File: src/rtl/multicycle_control_fsm_if.sv
// Signal bundle between the multicycle sequencer and the datapath it steers.
// master: the sequencer (consumes decode fields and status, drives controls).
// slave:  the datapath side (drives decode fields and status, consumes controls).
interface multicycle_control_fsm_if;
    logic [6:0] Op;
    logic [2:0] funct3;
    logic [6:0] funct7;
    logic       Zero;
    logic       mem_ready;
    logic       PCWrite;
    logic       AdrSrc;
    logic       IRWrite;
    logic       MemWrite;
    logic       RegWrite;
    logic [1:0] ResultSrc;
    logic [1:0] ALUSrcA;
    logic [1:0] ALUSrcB;
    logic [1:0] ImmSrc;
    logic [2:0] ALUControl;
    logic       InstrDone;
    logic [1:0] Fault;
    logic [3:0] State;

    modport master (
        input  Op, funct3, funct7, Zero, mem_ready,
        output PCWrite, AdrSrc, IRWrite, MemWrite, RegWrite, ResultSrc,
               ALUSrcA, ALUSrcB, ImmSrc, ALUControl, InstrDone, Fault, State
    );

    modport slave (
        output Op, funct3, funct7, Zero, mem_ready,
        input  PCWrite, AdrSrc, IRWrite, MemWrite, RegWrite, ResultSrc,
               ALUSrcA, ALUSrcB, ImmSrc, ALUControl, InstrDone, Fault, State
    );
endinterface

File: src/rtl/multicycle_control_fsm.sv
// Multicycle core sequencer: walks one instruction through FETCH/DECODE/
// EXECUTE/MEM/WB, waits on mem_ready, and traps illegal encodings and memory
// timeouts into a sticky FAULT state that only rst leaves.
// Handshake: in FETCH/MEMREAD/MEMWRITE the access is held (address/strobe
// stable) every cycle until mem_ready=1, which completes it in that same
// cycle; mem_ready is don't-care in every other state.
module multicycle_control_fsm #(
    parameter int MEM_TIMEOUT = 16,
    parameter int CNT_W       = 5
) (
    input  logic                       clk,
    input  logic                       rst,
    multicycle_control_fsm_if.master   bus
);

    typedef enum logic [3:0] {
        S_FETCH    = 4'd0,
        S_DECODE   = 4'd1,
        S_MEMADR   = 4'd2,
        S_MEMREAD  = 4'd3,
        S_MEMWB    = 4'd4,
        S_MEMWRITE = 4'd5,
        S_EXECR    = 4'd6,
        S_EXECI    = 4'd7,
        S_ALUWB    = 4'd8,
        S_BRANCH   = 4'd9,
        S_JAL      = 4'd10,
        S_FAULT    = 4'd15
    } state_t;

    localparam logic [6:0] OP_LOAD  = 7'b0000011;
    localparam logic [6:0] OP_STORE = 7'b0100011;
    localparam logic [6:0] OP_R     = 7'b0110011;
    localparam logic [6:0] OP_I     = 7'b0010011;
    localparam logic [6:0] OP_BR    = 7'b1100011;
    localparam logic [6:0] OP_JAL   = 7'b1101111;

    localparam logic [1:0] FAULT_NONE    = 2'b00;
    localparam logic [1:0] FAULT_ILLEGAL = 2'b01;
    localparam logic [1:0] FAULT_TIMEOUT = 2'b10;

    state_t             r_state;
    state_t             w_state_next;
    logic [CNT_W-1:0]   r_cnt;
    logic [1:0]         r_fault;
    logic [1:0]         w_fault_code;

    logic               w_mem_state;
    logic               w_timeout;
    logic               w_alu_ok;
    logic [2:0]         w_alu_ctrl;
    logic               w_br_ok;
    logic               w_unused_funct7;

    logic               w_pc_write;
    logic               w_adr_src;
    logic               w_ir_write;
    logic               w_mem_write;
    logic               w_reg_write;
    logic [1:0]         w_result_src;
    logic [1:0]         w_alu_src_a;
    logic [1:0]         w_alu_src_b;
    logic [1:0]         w_imm_src;
    logic [2:0]         w_alu_control;
    logic               w_instr_done;

    // Only funct7[5] selects sub; the remaining bits are deliberately ignored.
    assign w_unused_funct7 = ^{bus.funct7[6], bus.funct7[4:0]};

    // States that wait on memory and therefore run the timeout counter.
    assign w_mem_state = (r_state == S_FETCH) || (r_state == S_MEMREAD) ||
                         (r_state == S_MEMWRITE);

    // Limit reached while memory is still busy; mem_ready on the limit cycle wins.
    assign w_timeout = (MEM_TIMEOUT != 0) && w_mem_state && !bus.mem_ready &&
                       (r_cnt == CNT_W'(MEM_TIMEOUT));

    // ALU operation decode from funct3 (sub only for register-register forms).
    always_comb begin
        w_alu_ok   = 1'b1;
        w_alu_ctrl = 3'b000;
        case (bus.funct3)
            3'b000:  w_alu_ctrl = (bus.Op[5] && bus.funct7[5]) ? 3'b001 : 3'b000;
            3'b010:  w_alu_ctrl = 3'b101;
            3'b110:  w_alu_ctrl = 3'b011;
            3'b111:  w_alu_ctrl = 3'b010;
            default: w_alu_ok   = 1'b0;
        endcase
    end

    assign w_br_ok = (bus.funct3 == 3'b000) || (bus.funct3 == 3'b001);

    // State register.
    always_ff @(posedge clk) begin
        if (rst) begin
            r_state <= S_FETCH;
        end else begin
            r_state <= w_state_next;
        end
    end

    // Wait counter (cleared on every state change) and sticky fault code.
    always_ff @(posedge clk) begin
        if (rst) begin
            r_cnt   <= '0;
            r_fault <= FAULT_NONE;
        end else begin
            if (w_state_next != r_state) begin
                r_cnt <= '0;
            end else if (w_mem_state && !bus.mem_ready && (r_cnt != '1)) begin
                r_cnt <= r_cnt + 1'b1;
            end
            if ((w_state_next == S_FAULT) && (r_state != S_FAULT)) begin
                r_fault <= w_fault_code;
            end
        end
    end

    // Next-state selection and the fault code recorded on entry to FAULT.
    always_comb begin
        w_state_next = r_state;
        w_fault_code = FAULT_NONE;
        case (r_state)
            S_FETCH: begin
                if (bus.mem_ready) begin
                    w_state_next = S_DECODE;
                end else if (w_timeout) begin
                    w_state_next = S_FAULT;
                    w_fault_code = FAULT_TIMEOUT;
                end
            end
            S_DECODE: begin
                case (bus.Op)
                    OP_LOAD, OP_STORE: w_state_next = S_MEMADR;
                    OP_R:              w_state_next = S_EXECR;
                    OP_I:              w_state_next = S_EXECI;
                    OP_BR:             w_state_next = S_BRANCH;
                    OP_JAL:            w_state_next = S_JAL;
                    default: begin
                        w_state_next = S_FAULT;
                        w_fault_code = FAULT_ILLEGAL;
                    end
                endcase
            end
            S_MEMADR: begin
                w_state_next = (bus.Op == OP_STORE) ? S_MEMWRITE : S_MEMREAD;
            end
            S_MEMREAD: begin
                if (bus.mem_ready) begin
                    w_state_next = S_MEMWB;
                end else if (w_timeout) begin
                    w_state_next = S_FAULT;
                    w_fault_code = FAULT_TIMEOUT;
                end
            end
            S_MEMWB: w_state_next = S_FETCH;
            S_MEMWRITE: begin
                if (bus.mem_ready) begin
                    w_state_next = S_FETCH;
                end else if (w_timeout) begin
                    w_state_next = S_FAULT;
                    w_fault_code = FAULT_TIMEOUT;
                end
            end
            S_EXECR, S_EXECI: begin
                if (w_alu_ok) begin
                    w_state_next = S_ALUWB;
                end else begin
                    w_state_next = S_FAULT;
                    w_fault_code = FAULT_ILLEGAL;
                end
            end
            S_ALUWB: w_state_next = S_FETCH;
            S_BRANCH: begin
                if (w_br_ok) begin
                    w_state_next = S_FETCH;
                end else begin
                    w_state_next = S_FAULT;
                    w_fault_code = FAULT_ILLEGAL;
                end
            end
            S_JAL:   w_state_next = S_ALUWB;
            S_FAULT: w_state_next = S_FAULT;
            default: begin
                w_state_next = S_FAULT;
                w_fault_code = FAULT_ILLEGAL;
            end
        endcase
    end

    // Per-state enables and mux selects; rst masks every write enable.
    always_comb begin
        w_pc_write    = 1'b0;
        w_adr_src     = 1'b0;
        w_ir_write    = 1'b0;
        w_mem_write   = 1'b0;
        w_reg_write   = 1'b0;
        w_result_src  = 2'b00;
        w_alu_src_a   = 2'b00;
        w_alu_src_b   = 2'b00;
        w_imm_src     = 2'b00;
        w_alu_control = 3'b000;
        w_instr_done  = 1'b0;
        case (r_state)
            S_FETCH: begin
                w_alu_src_b  = 2'b10;
                w_result_src = 2'b10;
                w_ir_write   = bus.mem_ready;
                w_pc_write   = bus.mem_ready;
            end
            S_DECODE: begin
                w_alu_src_a = 2'b01;
                w_alu_src_b = 2'b01;
                w_imm_src   = 2'b10;
            end
            S_MEMADR: begin
                w_alu_src_a = 2'b10;
                w_alu_src_b = 2'b01;
                w_imm_src   = (bus.Op == OP_STORE) ? 2'b01 : 2'b00;
            end
            S_MEMREAD: begin
                w_adr_src = 1'b1;
            end
            S_MEMWB: begin
                w_result_src = 2'b01;
                w_reg_write  = 1'b1;
                w_instr_done = 1'b1;
            end
            S_MEMWRITE: begin
                w_adr_src    = 1'b1;
                w_mem_write  = !w_timeout;
                w_instr_done = bus.mem_ready;
            end
            S_EXECR: begin
                w_alu_src_a   = 2'b10;
                w_alu_control = w_alu_ctrl;
            end
            S_EXECI: begin
                w_alu_src_a   = 2'b10;
                w_alu_src_b   = 2'b01;
                w_alu_control = w_alu_ctrl;
            end
            S_ALUWB: begin
                w_reg_write  = 1'b1;
                w_instr_done = 1'b1;
            end
            S_BRANCH: begin
                w_alu_src_a   = 2'b10;
                w_alu_control = 3'b001;
                w_instr_done  = w_br_ok;
                if (bus.funct3 == 3'b000) begin
                    w_pc_write = bus.Zero;
                end else if (bus.funct3 == 3'b001) begin
                    w_pc_write = !bus.Zero;
                end
            end
            S_JAL: begin
                w_alu_src_a = 2'b01;
                w_alu_src_b = 2'b10;
                w_imm_src   = 2'b11;
                w_pc_write  = 1'b1;
            end
            default: begin
            end
        endcase
        if (rst) begin
            w_pc_write   = 1'b0;
            w_ir_write   = 1'b0;
            w_mem_write  = 1'b0;
            w_reg_write  = 1'b0;
            w_instr_done = 1'b0;
        end
    end

    assign bus.PCWrite    = w_pc_write;
    assign bus.AdrSrc     = w_adr_src;
    assign bus.IRWrite    = w_ir_write;
    assign bus.MemWrite   = w_mem_write;
    assign bus.RegWrite   = w_reg_write;
    assign bus.ResultSrc  = w_result_src;
    assign bus.ALUSrcA    = w_alu_src_a;
    assign bus.ALUSrcB    = w_alu_src_b;
    assign bus.ImmSrc     = w_imm_src;
    assign bus.ALUControl = w_alu_control;
    assign bus.InstrDone  = w_instr_done;
    assign bus.Fault      = r_fault;
    assign bus.State      = r_state;

endmodule

File: src/flat_wrapper.sv
// flat-port wrapper written by rule: the top's interface ports become plain ports
module multicycle_control_fsm_flat 
#(
    parameter int MEM_TIMEOUT = 16,
    parameter int CNT_W       = 5
)
  (clk, rst, bus_Op, bus_funct3, bus_funct7, bus_Zero, bus_mem_ready, bus_PCWrite, bus_AdrSrc, bus_IRWrite, bus_MemWrite, bus_RegWrite, bus_ResultSrc, bus_ALUSrcA, bus_ALUSrcB, bus_ImmSrc, bus_ALUControl, bus_InstrDone, bus_Fault, bus_State);
  multicycle_control_fsm_if bus_i ();
  input  logic clk;
  input  logic rst;
  input wire logic [$bits(bus_i.Op)-1:0] bus_Op;
  input wire logic [$bits(bus_i.funct3)-1:0] bus_funct3;
  input wire logic [$bits(bus_i.funct7)-1:0] bus_funct7;
  input wire logic [$bits(bus_i.Zero)-1:0] bus_Zero;
  input wire logic [$bits(bus_i.mem_ready)-1:0] bus_mem_ready;
  output wire logic [$bits(bus_i.PCWrite)-1:0] bus_PCWrite;
  output wire logic [$bits(bus_i.AdrSrc)-1:0] bus_AdrSrc;
  output wire logic [$bits(bus_i.IRWrite)-1:0] bus_IRWrite;
  output wire logic [$bits(bus_i.MemWrite)-1:0] bus_MemWrite;
  output wire logic [$bits(bus_i.RegWrite)-1:0] bus_RegWrite;
  output wire logic [$bits(bus_i.ResultSrc)-1:0] bus_ResultSrc;
  output wire logic [$bits(bus_i.ALUSrcA)-1:0] bus_ALUSrcA;
  output wire logic [$bits(bus_i.ALUSrcB)-1:0] bus_ALUSrcB;
  output wire logic [$bits(bus_i.ImmSrc)-1:0] bus_ImmSrc;
  output wire logic [$bits(bus_i.ALUControl)-1:0] bus_ALUControl;
  output wire logic [$bits(bus_i.InstrDone)-1:0] bus_InstrDone;
  output wire logic [$bits(bus_i.Fault)-1:0] bus_Fault;
  output wire logic [$bits(bus_i.State)-1:0] bus_State;
  assign bus_i.Op = bus_Op;
  assign bus_i.funct3 = bus_funct3;
  assign bus_i.funct7 = bus_funct7;
  assign bus_i.Zero = bus_Zero;
  assign bus_i.mem_ready = bus_mem_ready;
  assign bus_PCWrite = bus_i.PCWrite;
  assign bus_AdrSrc = bus_i.AdrSrc;
  assign bus_IRWrite = bus_i.IRWrite;
  assign bus_MemWrite = bus_i.MemWrite;
  assign bus_RegWrite = bus_i.RegWrite;
  assign bus_ResultSrc = bus_i.ResultSrc;
  assign bus_ALUSrcA = bus_i.ALUSrcA;
  assign bus_ALUSrcB = bus_i.ALUSrcB;
  assign bus_ImmSrc = bus_i.ImmSrc;
  assign bus_ALUControl = bus_i.ALUControl;
  assign bus_InstrDone = bus_i.InstrDone;
  assign bus_Fault = bus_i.Fault;
  assign bus_State = bus_i.State;
  multicycle_control_fsm #(.MEM_TIMEOUT(MEM_TIMEOUT), .CNT_W(CNT_W)) u_core (.clk(clk), .rst(rst), .bus(bus_i));
endmodule
File: config.mk
export PLATFORM = asap7
export DESIGN_NAME = multicycle_control_fsm_flat
export DESIGN_NICKNAME = d
export VERILOG_FILES = /design/src/rtl/multicycle_control_fsm_if.sv /design/src/rtl/multicycle_control_fsm.sv /design/src/flat_wrapper.sv
export SDC_FILE = /design/constraint.sdc
export NUM_CORES = 1
export LEC_CHECK = 0
export ABC_AREA = 1
export BUFFER_PORTS_ARGS = -buffer_cell BUFx4_ASAP7_75t_R
export CORE_MARGIN = 2
export CORE_UTILIZATION = 54
export CORNER = TC
export DETAILED_ROUTE_END_ITERATION = 10
export GPL_TIMING_DRIVEN = 1
export PLACE_DENSITY_LB_ADDON = 0.08
export SETUP_SLACK_MARGIN = 40.0
export SYNTH_ARGS = -nofsm -noshare
export SYNTH_HDL_FRONTEND = slang
export SYNTH_SLANG_ARGS = --single-unit
File: constraint.sdc
# times in ps, capacitances in fF
create_clock -name clk -period 360 [get_ports clk]
set_input_delay 72 -clock clk [delete_from_list [all_inputs] [get_ports clk]]
set_output_delay 72 -clock clk [all_outputs]
set_load 3 [all_outputs]
==> results of run 1 <==
[power breakdown]
part,internal [mW],switching [mW],total (mW)
Clock,0.0113,0.0125,0.0238
Combinational,0.214,0.257,0.471
Sequential,0.0520,0.0100,0.0620
Total,0.277,0.279,0.556
[placed cells by master, fill, tap and decap left out, types with 2 or more instances in the layout]
cell / Yosys / final
BUFx6f: 1 / 10
BUFx4f: 0 / 2
OAI21x1: 15 / 15
BUFx3: 0 / 26
BUFx2: 2 / 4
XOR2x2: 3 / 3
BUFx4: 0 / 30
NAND2x2: 5 / 10
NAND2x1: 28 / 23
NAND3x2: 2 / 3
OA21x2: 4 / 4
NOR2x2: 11 / 12
NOR2x1: 21 / 20
NOR3x1: 2 / 2
AND2x2: 6 / 5
DFFHQNx1: 11 / 10
AND2x4: 1 / 2
NAND3x1: 9 / 8
INVx2: 0 / 2
OR3x1: 3 / 3
AND3x1: 10 / 10
INVx1: 26 / 24
AOI21x1: 6 / 6
INVx4: 2 / 2
INVx3: 2 / 2
AOI211x1: 2 / 2
AO21x1: 5 / 5
[what timing repair did]
item	CTS	global route
pin swaps	18	7
gates resized for setup	20	7
endpoints found under the setup margin	14	16
hold buffers	0	0
setup buffers	18	2
[area by class of cell]
type / instances / area [um2] / share of cell area
Inverter: 32 / 1.75 / 0.0584
Tap cell: 44 / 1.28 / 0.0428
Sequential cell: 11 / 3.22 / 0.108
Clock buffer: 4 / 0.292 / 0.00973
Multi-Input combinational cell: 140 / 16.4 / 0.547
Timing Repair Buffer: 68 / 7.03 / 0.235
[per-stage QoR]
stage | util | hold WS [ps] | instance area [um2] | power (mW)
floorplan | - | 57.5 | 21.8 | 0.385
global placement | 0.723 | 60.3 | 26.9 | 0.466
detailed placement | 0.723 | 60.1 | 26.9 | 0.471
CTS | 0.793 | 48.1 | 29.5 | 0.547
global route | 0.805 | 46.1 | 30.0 | 0.576
finish | 0.805 | 46.6 | 30.0 | 0.556
[sequential cells by signal (all words and copies together) (netlist names)]
signal and count:
u_core.bus.State 4, u_core.r_cnt 5, u_core.bus.Fault 2
[metal layers]
| metal | global-route usage | vias up | wire length [um] |
|---|---|---|---|
| M3 | 0.142 | 92 | 297 |
| M5 | 0.0137 | 0 | 18 |
| M4 | 0.0137 | 25 | 37 |
| M2 | 0.110 | 974 | 173 |
| M6 | 0 | 0 | 0 |
| M7 | 0 | - | 0 |
| M1 | - | 732 | - |
[worst max path at each step]
| stage | depth (start not counted) | end | slack (ps) | startpoint |
|---|---|---|---|---|
| finish | 7 | bus_MemWrite | 23 | u_core.bus.State[1] |
| global route | 7 | bus_PCWrite | 18 | u_core.bus.State[1] |
| CTS | 7 | bus_MemWrite | 25 | u_core.bus.State[1] |
| detailed placement | 10 | u_core.r_cnt[0] | 15 | u_core.bus.State[1] |
| global placement | 10 | u_core.r_cnt[0] | 18 | u_core.bus.State[1] |
| floorplan | 11 | u_core.r_cnt[0] | 40 | u_core.bus.State[0] |
[critical path, cell delays in order (launching register included)]
cell	delay (ps)
DFFHQNx2	83
INVx6	18
NOR2x2	17
NAND2x2	17
NAND3x1	17
NAND3x1	19
AND3x1	32
BUFx6f	20
[cells by family (layout without fill, tap and decap cells)]
logic type             after synthesis  count (layout)  synth area share
XOR/XNOR                             4               4            0.0294
buffers and inverters               38             104             0.128
flip-flops                          11              11             0.147
AO/OA/AOI/OAI                       37              37             0.198
AND/OR/NAND/NOR                     99              99             0.498
==> results.toml, run 1 <==
[global_route]
grt_pass1_wl_um = 833
gr-total-overflow = 0
grt_max_degree = 7
grt_use_total = 0.0589
grt_pass1_vias = 1761

[setup_path]
startpoint_type = "flip-flop"
critPathRequiredTime_ps = 288
reg2reg_depth = 13
crit_arrival_ps = 265
end_kind = "output pin"
crit_type = "reg2out"
timing.rr.start = "u_core.bus.State[1]"
path_max_fanout = 5
r2r_setup_slack_ps = 28
timing.rr.end = "u_core.r_cnt[0]"

[sta]
fin_crit_ps = 337
clock-skew-final_ps = 2.86
tns_ps = 0
fmax_mhz = 2970
rsz0062_at_grt = "true"
relSlewSlack = 0.805
finalHoldViolCount = 0
setup_viol = 0
slew_viol_final = 0
period_share = 0.936
setup_slack_ps = 23.1
tightest_slew_ps = 62.5

[cells_and_area]
layout.cells.non_filler = 299
fillers = 187
n_antenna_cell = 0
nNetsFinal = 277
drive_gt1_frac = 0.482
area_growth_pct = 37.2

[routing]
ant_nets = 0
drtIter0Drc = 29
vias_per_cell = 6.10
wl_per_cell_um = 1.76
vias = 1823
wirelength_um = 526
dr.pass1.iters = 3
drcViolationCount = 0

[clocking]
clockRootBuffer = "BUFx2"
clock-sinks = 11
clock_latency_ps = 41
clk_pin_slew_worst_paths_ps = 22
ctsLongestPathBuffers = 2
cts_buffers = 3
htreeDepth = 1
cts_tree = "built"

[logic_synthesis]
syn_inst = 189
ys_seq_area_frac = 0.147
synthTopCellsByCount = "28 x NAND2x1, 26 x INVx1, 21 x NOR2x1"
yosys_warnings = 1
async_flop_share = 0
yosys.area.top_type = "DFFHQNx1"
syn_avg_cell_area_um2 = 0.116
synth_ff_type = "DFFHQNx1"
synth-seq-cells = 11
ys_top_cells_by_area = "DFFHQNx1 15%, NAND2x1 11%, NOR2x1 8.4%"
ys_types = 33
synth_fp_nets = 210
netlist_area_um2 = 21.8
synth_top_area_frac = 0.147
synth.most_common_cell = "NAND2x1"

[min_path]
hp-class = "in2reg"
hold_end = "u_core.bus.Fault[1]"
min_from = "rst"
min_path_cells = 2

[floorplanning]
die_y_um = 10.4
core_um2 = 37.2
ios = 44
fp.dieW_um = 10.4
rows = 22
start_util = 0.587
dieArea_um2 = 107

[flow_run]
drv_cap = 0

[outcome]
outcome = "completed"

[place]
place_inst = 275
place_congestion = 0.515
hpwl_um = 429
preCtsSetupSlack_ps = 14.6
io_buffers = 37

[pwr]
p_per_area_nw_per_um2 = 18600
vdd_drop_max_uv = 7800
p_leak_nw = 31.2
Power figures use the tool's default switching activity.
==> inputs of run 2 (changes only) <==
--- a/config.mk
+++ b/config.mk
@@ -13,6 +13,7 @@
 export DETAILED_ROUTE_END_ITERATION = 10
 export GPL_TIMING_DRIVEN = 1
 export PLACE_DENSITY_LB_ADDON = 0.08
+export REMOVE_ABC_BUFFERS = 1
 export SETUP_SLACK_MARGIN = 40.0
 export SYNTH_ARGS = -nofsm -noshare
 export SYNTH_HDL_FRONTEND = slang
==> run 2 against run 1 <==
Worst hold slack gained 0.59 ps. Largest power group unchanged. Sequential cell count unchanged. Clock-buffer cell count is the same. Critical path type is now reg2reg. Routed wire length grew 5.3%. Design area increased by 2.9%. Via count up 3.2%. Critical path depth rose by 6. Die area unchanged.
==> results.toml, run 2 (synthesis gave the netlist of run 1 again) <==
[outcome]
outcome = "completed"

[setup_path]
cpPeakStageDelay_ps = 83
end_kind = "flip-flop"
timing.rr.start = "u_core.bus.State[2]"
critical_path_buf_inv_count = 4
startpoint_type = "flip-flop"
startpoint = "u_core.bus.State[2]"
r2r_setup_slack_ps = 21
crit_slowest_cell = "DFFHQNx2"
crit_arrival_ps = 376
critPathRequiredTime_ps = 396
worstPathCellList = "AND2x4, NAND2x2, INVx3, BUFx3, OAI21x1, BUFx6f, INVx3, NAND2x1, NAND3x1, NAND2x2, NOR2x2, NAND3x2, NOR2x2"
cp_top_family = "simple AND/OR/NAND/NOR gates"
path_max_fanout = 5
crit_type = "reg2reg"
reg2reg_depth = 13
timing.rr.end = "u_core.r_cnt[1]"

[floorplanning]
ios = 44
start_util = 0.587
dieArea_um2 = 107
core_um2 = 37.2
fp.dieW_um = 10.4
die_y_um = 10.4
rows = 22

[cells_and_area]
n_antenna_cell = 0
nNetsFinal = 283
largest_reg_flops = 5
mostFrequentLayoutCell = "BUFx4"
layout_common_cells = "32 x BUFx4, 27 x BUFx3, 25 x NAND2x1, 23 x INVx1, 17 x NOR2x1"
area_growth_pct = 41.1
largest-register = "u_core.r_cnt"
drive_gt1_frac = 0.510
fillers = 182

[routing]
dr.pass1.iters = 2
wirelength_um = 554
wl_m4_um = 46
vias = 1881
wl_per_cell_um = 1.82
drcViolationCount = 0
drtIter0Drc = 24
vias_per_cell = 6.17
ant_nets = 0
drt-m2-wl_um = 193
dr_wl_m3_um = 291

[sta]
rsz0062_at_grt = "true"
fin_hold_ws_ps = 47.2
tns_ps = 0
tightest_slew_ps = 62.9
period_share = 0.942
fmax_mhz = 2950
setup_viol = 0
relSlewSlack = 0.804
slew_viol_final = 0
clock-skew-final_ps = 2.64
fin_crit_ps = 339
finalHoldViolCount = 0

[min_path]
min_from = "rst"
hold_end = "u_core.bus.Fault[1]"
hp-class = "in2reg"
min_path_cells = 2

[place]
io_buffers = 37
place_congestion = 0.509
hpwl_um = 407

[pwr]
p_leak_nw = 32.9
p_per_area_nw_per_um2 = 18900
vdd_drop_max_uv = 7270

[flow_run]
drv_cap = 0

[global_route]
grt_use_total = 0.0603
grt_pass1_wl_um = 857
gr-total-overflow = 0
grt_max_degree = 7
grt_pass1_vias = 1828

[clocking]
clockRootBuffer = "BUFx2"
cts_tree = "built"
clock-sinks = 11
cts_buffers = 3
htreeDepth = 1
clock_latency_ps = 41
clk_pin_slew_worst_paths_ps = 23
ctsLongestPathBuffers = 2
run 2: area by class of cell:
type | count | area (um2) | share of cell area
inverters | 32 | 1.75 | 0.0568
flip-flops and latches | 11 | 3.24 | 0.105
well taps | 44 | 1.28 | 0.0416
multi-input cells | 140 | 16.5 | 0.535
repair buffers | 74 | 7.76 | 0.252
clock buffers | 4 | 0.292 | 0.00946
run 2: worst reg2reg max path: cells and delay by family (launching register included):
family	cells	stage delay (ps)
buffers and inverters	4	65
DFF	1	83
and+or+nand+nor	8	173
AOI/OAI and AO/OA	1	14
run 2: how the worst max path moves through the flow:
stage	endpoint	slack, ps	depth (start not counted)
floorplan	u_core.r_cnt[0]	11	10
global placement	u_core.r_cnt[0]	18	12
detailed placement	u_core.r_cnt[1]	15	12
CTS	bus_MemWrite	20	6
global route	u_core.r_cnt[1]	11	13
finish	u_core.r_cnt[1]	21	13
run 2: timing repair:
action	CTS	global route
endpoints found under the setup margin	17	19
setup buffers	23	7
pin swaps	15	12
hold buffers	0	0
resized for setup	27	5
run 2: report_power, final:
group / leakage (nW) / total [mW] / internal (mW) / switching (mW)
clock: 0.273 / 0.0241 / 0.0113 / 0.0129
sequential: 2.54 / 0.0630 / 0.0523 / 0.0107
combinational: 30.1 / 0.495 / 0.229 / 0.265
total: 32.9 / 0.582 / 0.293 / 0.289
run 2: metal layers:
layer / GRT usage / up-vias / share of wire
M5: 0.0212 / 0 / 0.042
M1: - / 744 / -
M7: 0 / - / 0
M6: 0 / 0 / 0
M4: 0.0181 / 23 / 0.083
M3: 0.132 / 107 / 0.53
M2: 0.118 / 1007 / 0.35
run 2: stage by stage:
stage	area (um2)	utilization	power, mW	setup WS (ps)	cells
after floorplan	20.8	-	0.357	11.4	183
after global placement	26.4	0.710	0.451	17.9	271
after detailed placement	26.4	0.710	0.455	15.5	271
after CTS	29.9	0.804	0.555	20.4	298
after global routing	30.8	0.828	0.600	10.8	305
final	30.8	0.828	0.582	20.8	305
==> inputs of run 3 (changes only) <==
--- a/config.mk
+++ b/config.mk
@@ -5,10 +5,9 @@
 export SDC_FILE = /design/constraint.sdc
 export NUM_CORES = 1
 export LEC_CHECK = 0
-export ABC_AREA = 1
 export BUFFER_PORTS_ARGS = -buffer_cell BUFx4_ASAP7_75t_R
 export CORE_MARGIN = 2
-export CORE_UTILIZATION = 54
+export CORE_UTILIZATION = 53
 export CORNER = TC
 export DETAILED_ROUTE_END_ITERATION = 10
 export GPL_TIMING_DRIVEN = 1
==> run 3 against run 2 <==
Critical path depth is 6 lower. Via count is 0.64% lower. Highest routed layer unchanged. Utilization is 4.3 points lower. First-iteration DRC count grew to 2.9 times the previous value. Clock power is 2% lower. Global-route usage hardly changed. Register-to-register slack better by 20 ps. Clock skew is 0.063 ps lower. Largest power group unchanged. Worst hold slack worse by 1.1 ps. Final cell count is 10% lower. Sequential cell count stayed put. Largest cell class unchanged. Critical endpoint is now bus_InstrDone.
==> results.toml, run 3 <==
[sta]
setup_viol = 0
tightest_slew_ps = 61.4
slew_viol_final = 0
relSlewSlack = 0.808
fin_hold_ws_ps = 46.1
fmax_mhz = 3030
clock-skew-final_ps = 2.57
finalHoldViolCount = 0
period_share = 0.917
rsz0062_at_grt = "true"
fin_crit_ps = 330

[setup_path]
timing.rr.end = "u_core.r_cnt[2]"
cp-endpoint = "bus_InstrDone"
critPathRequiredTime_ps = 288
crit_slowest_cell = "DFFHQNx1"
cpPeakStageDelay_ps = 60
crit_arrival_ps = 258
cp_top_family = "buffers and inverters"
crit_type = "reg2out"
reg2reg_depth = 8
path_max_fanout = 9
path_depth = 7
path_common_cell = "AO21x1"
end_kind = "output pin"
critical_path_buf_inv_count = 4
startpoint_type = "flip-flop"
worstPathCellList = "BUFx6f, INVx2, BUFx3, AND2x2, AO21x1, AO21x1, BUFx4"
startpoint = "u_core.bus.State[2]"
r2r_setup_slack_ps = 41
timing.rr.start = "u_core.bus.State[2]"

[routing]
dr.pass1.iters = 3
wl_per_cell_um = 1.90
ant_nets = 0
vias_per_cell = 6.82
drcViolationCount = 0
wirelength_um = 520
vias = 1869
drtIter0Drc = 69

[floorplanning]
core_um2 = 34.0
dieArea_um2 = 101
start_util = 0.572
die_y_um = 10.1
rows = 21
fp.dieW_um = 10.1
ios = 44

[logic_synthesis]
yosys.area.top_type = "DFFHQNx1"
synth_ff_type = "DFFHQNx1"
ys_seq_area_frac = 0.165
synth.most_common_cell = "INVx1"
synth_top_area_frac = 0.165
netlist_area_um2 = 19.5
synthTopCellsByCount = "18 x INVx1, 16 x AND3x1, 13 x AND2x2"
syn_avg_cell_area_um2 = 0.109
ys_top_cells_by_area = "DFFHQNx1 16%, AND3x1 7.2%, AND2x2 5.8%"
yosys_warnings = 1
synth-seq-cells = 11
syn_inst = 178
async_flop_share = 0
ys_types = 37

[cells_and_area]
n_antenna_cell = 0
layout.cells.non_filler = 274
largest-register = "u_core.r_cnt"
multiInputGateArea_um2 = 14.6
nNetsFinal = 254
seq_area_um2 = 3.24
mostFrequentLayoutCell = "BUFx4"
area_growth_pct = 37.3
drive_gt1_frac = 0.491
fillers = 185
layout_common_cells = "32 x BUFx4, 17 x BUFx3, 16 x AND3x1, 15 x INVx1, 12 x AND2x2"
largest_reg_flops = 5

[clocking]
cts_buffers = 3
clock-sinks = 11
clockRootBuffer = "BUFx2"
postCtsHoldBufs = 0
cts_tree = "built"
htreeDepth = 1
clk_pin_slew_worst_paths_ps = 21
clock_latency_ps = 41
ctsLongestPathBuffers = 2

[pwr]
vdd_drop_max_uv = 5400
p_per_area_nw_per_um2 = 18600
p_leak_nw = 28.5

[global_route]
gr-total-overflow = 0
grt_use_total = 0.0600
grt_pass1_wl_um = 806
grt_max_degree = 15
grt_pass1_vias = 1724

[place]
io_buffers = 37
place_inst = 253
hpwl_um = 392
place_congestion = 0.524

[min_path]
min_path_cells = 2
hp-class = "in2reg"

[flow_run]
drv_cap = 0

[outcome]
outcome = "completed"
-- run 3: cell count changes after synthesis, moves of 7 or more --
cell and change:
INVx1 -8, NAND3x1 -8, OR3x1 +8, NAND2x1 -20, AND2x2 +7, NOR2x1 -13, OAI21x1 -13, AND4x1 +8
NOR2x2 -11, OR2x2 +7
-- run 3: logic make-up (layout without fill, tap and decap cells) --
family          Yosys count  in the layout  synth area share
buf+inv                  30             84            0.0900
simple gates             93             93             0.466
compound gates           40             40             0.245
xor+xnor                  4              4            0.0337
flops                    11             11             0.165
-- run 3: where the power goes --
part	internal [mW]	leakage (nW)	switching [mW]
sequential	0.0517	2.54	0.00951
combinational	0.214	25.7	0.197
clock	0.0112	0.273	0.0123
total	0.277	28.5	0.219
-- run 3: what timing repair did --
action,CTS,global route
setup buffers,10,7
endpoints found under the hold margin,0,0
pin swaps,4,4
resized for setup,20,6
setup endpoints to repair,20,14
-- run 3: area by class of cell --
cell class / instances / area share
Clock buffer: 4 / 0.0109
Tap cell: 42 / 0.0459
Sequential cell: 11 / 0.121
Timing Repair Buffer: 61 / 0.241
Multi-Input combinational cell: 137 / 0.545
Inverter: 19 / 0.0355
-- run 3: worst reg2reg max path: cells and delay by family (launching register included) --
family,cells,stage delay [ps]
AND/OR/NAND/NOR,4,128
flip-flops,1,60
buffers and inverters,2,51
AO/OA/AOI/OAI,2,69
-- run 3: metrics by stage --
stage	setup TNS (ps)	area, um2	total power, mW	util	setup WS (ps)
after detailed placement	0	24.3	0.416	0.714	9.62
after floorplan	-121	18.5	0.314	-	-24.3
after CTS	0	25.9	0.471	0.761	32.6
final	0	26.7	0.496	0.786	29.8
after global placement	0	24.3	0.411	0.714	15.7
after global routing	0	26.7	0.514	0.786	23.8
-- run 3: worst min path at each step --
stage                              startpoint  slack [ps]             endpoint
after detailed placement  u_core.bus.Fault[0]          60  u_core.bus.Fault[0]
after global placement    u_core.bus.Fault[0]          58  u_core.bus.Fault[0]
after global routing                      rst          46  u_core.bus.State[3]
after CTS                                 rst          47  u_core.bus.State[3]
final                                     rst          46  u_core.bus.State[3]
after floorplan           u_core.bus.Fault[0]          56  u_core.bus.Fault[0]
-- run 3: per-layer routing --
metal	track usage	up-vias	routed length (um)
M5	0.00910	0	15
M7	0	-	0
M1	-	762	-
M2	0.129	964	179
M4	0.0257	21	64
M6	0	0	0
M3	0.125	122	260
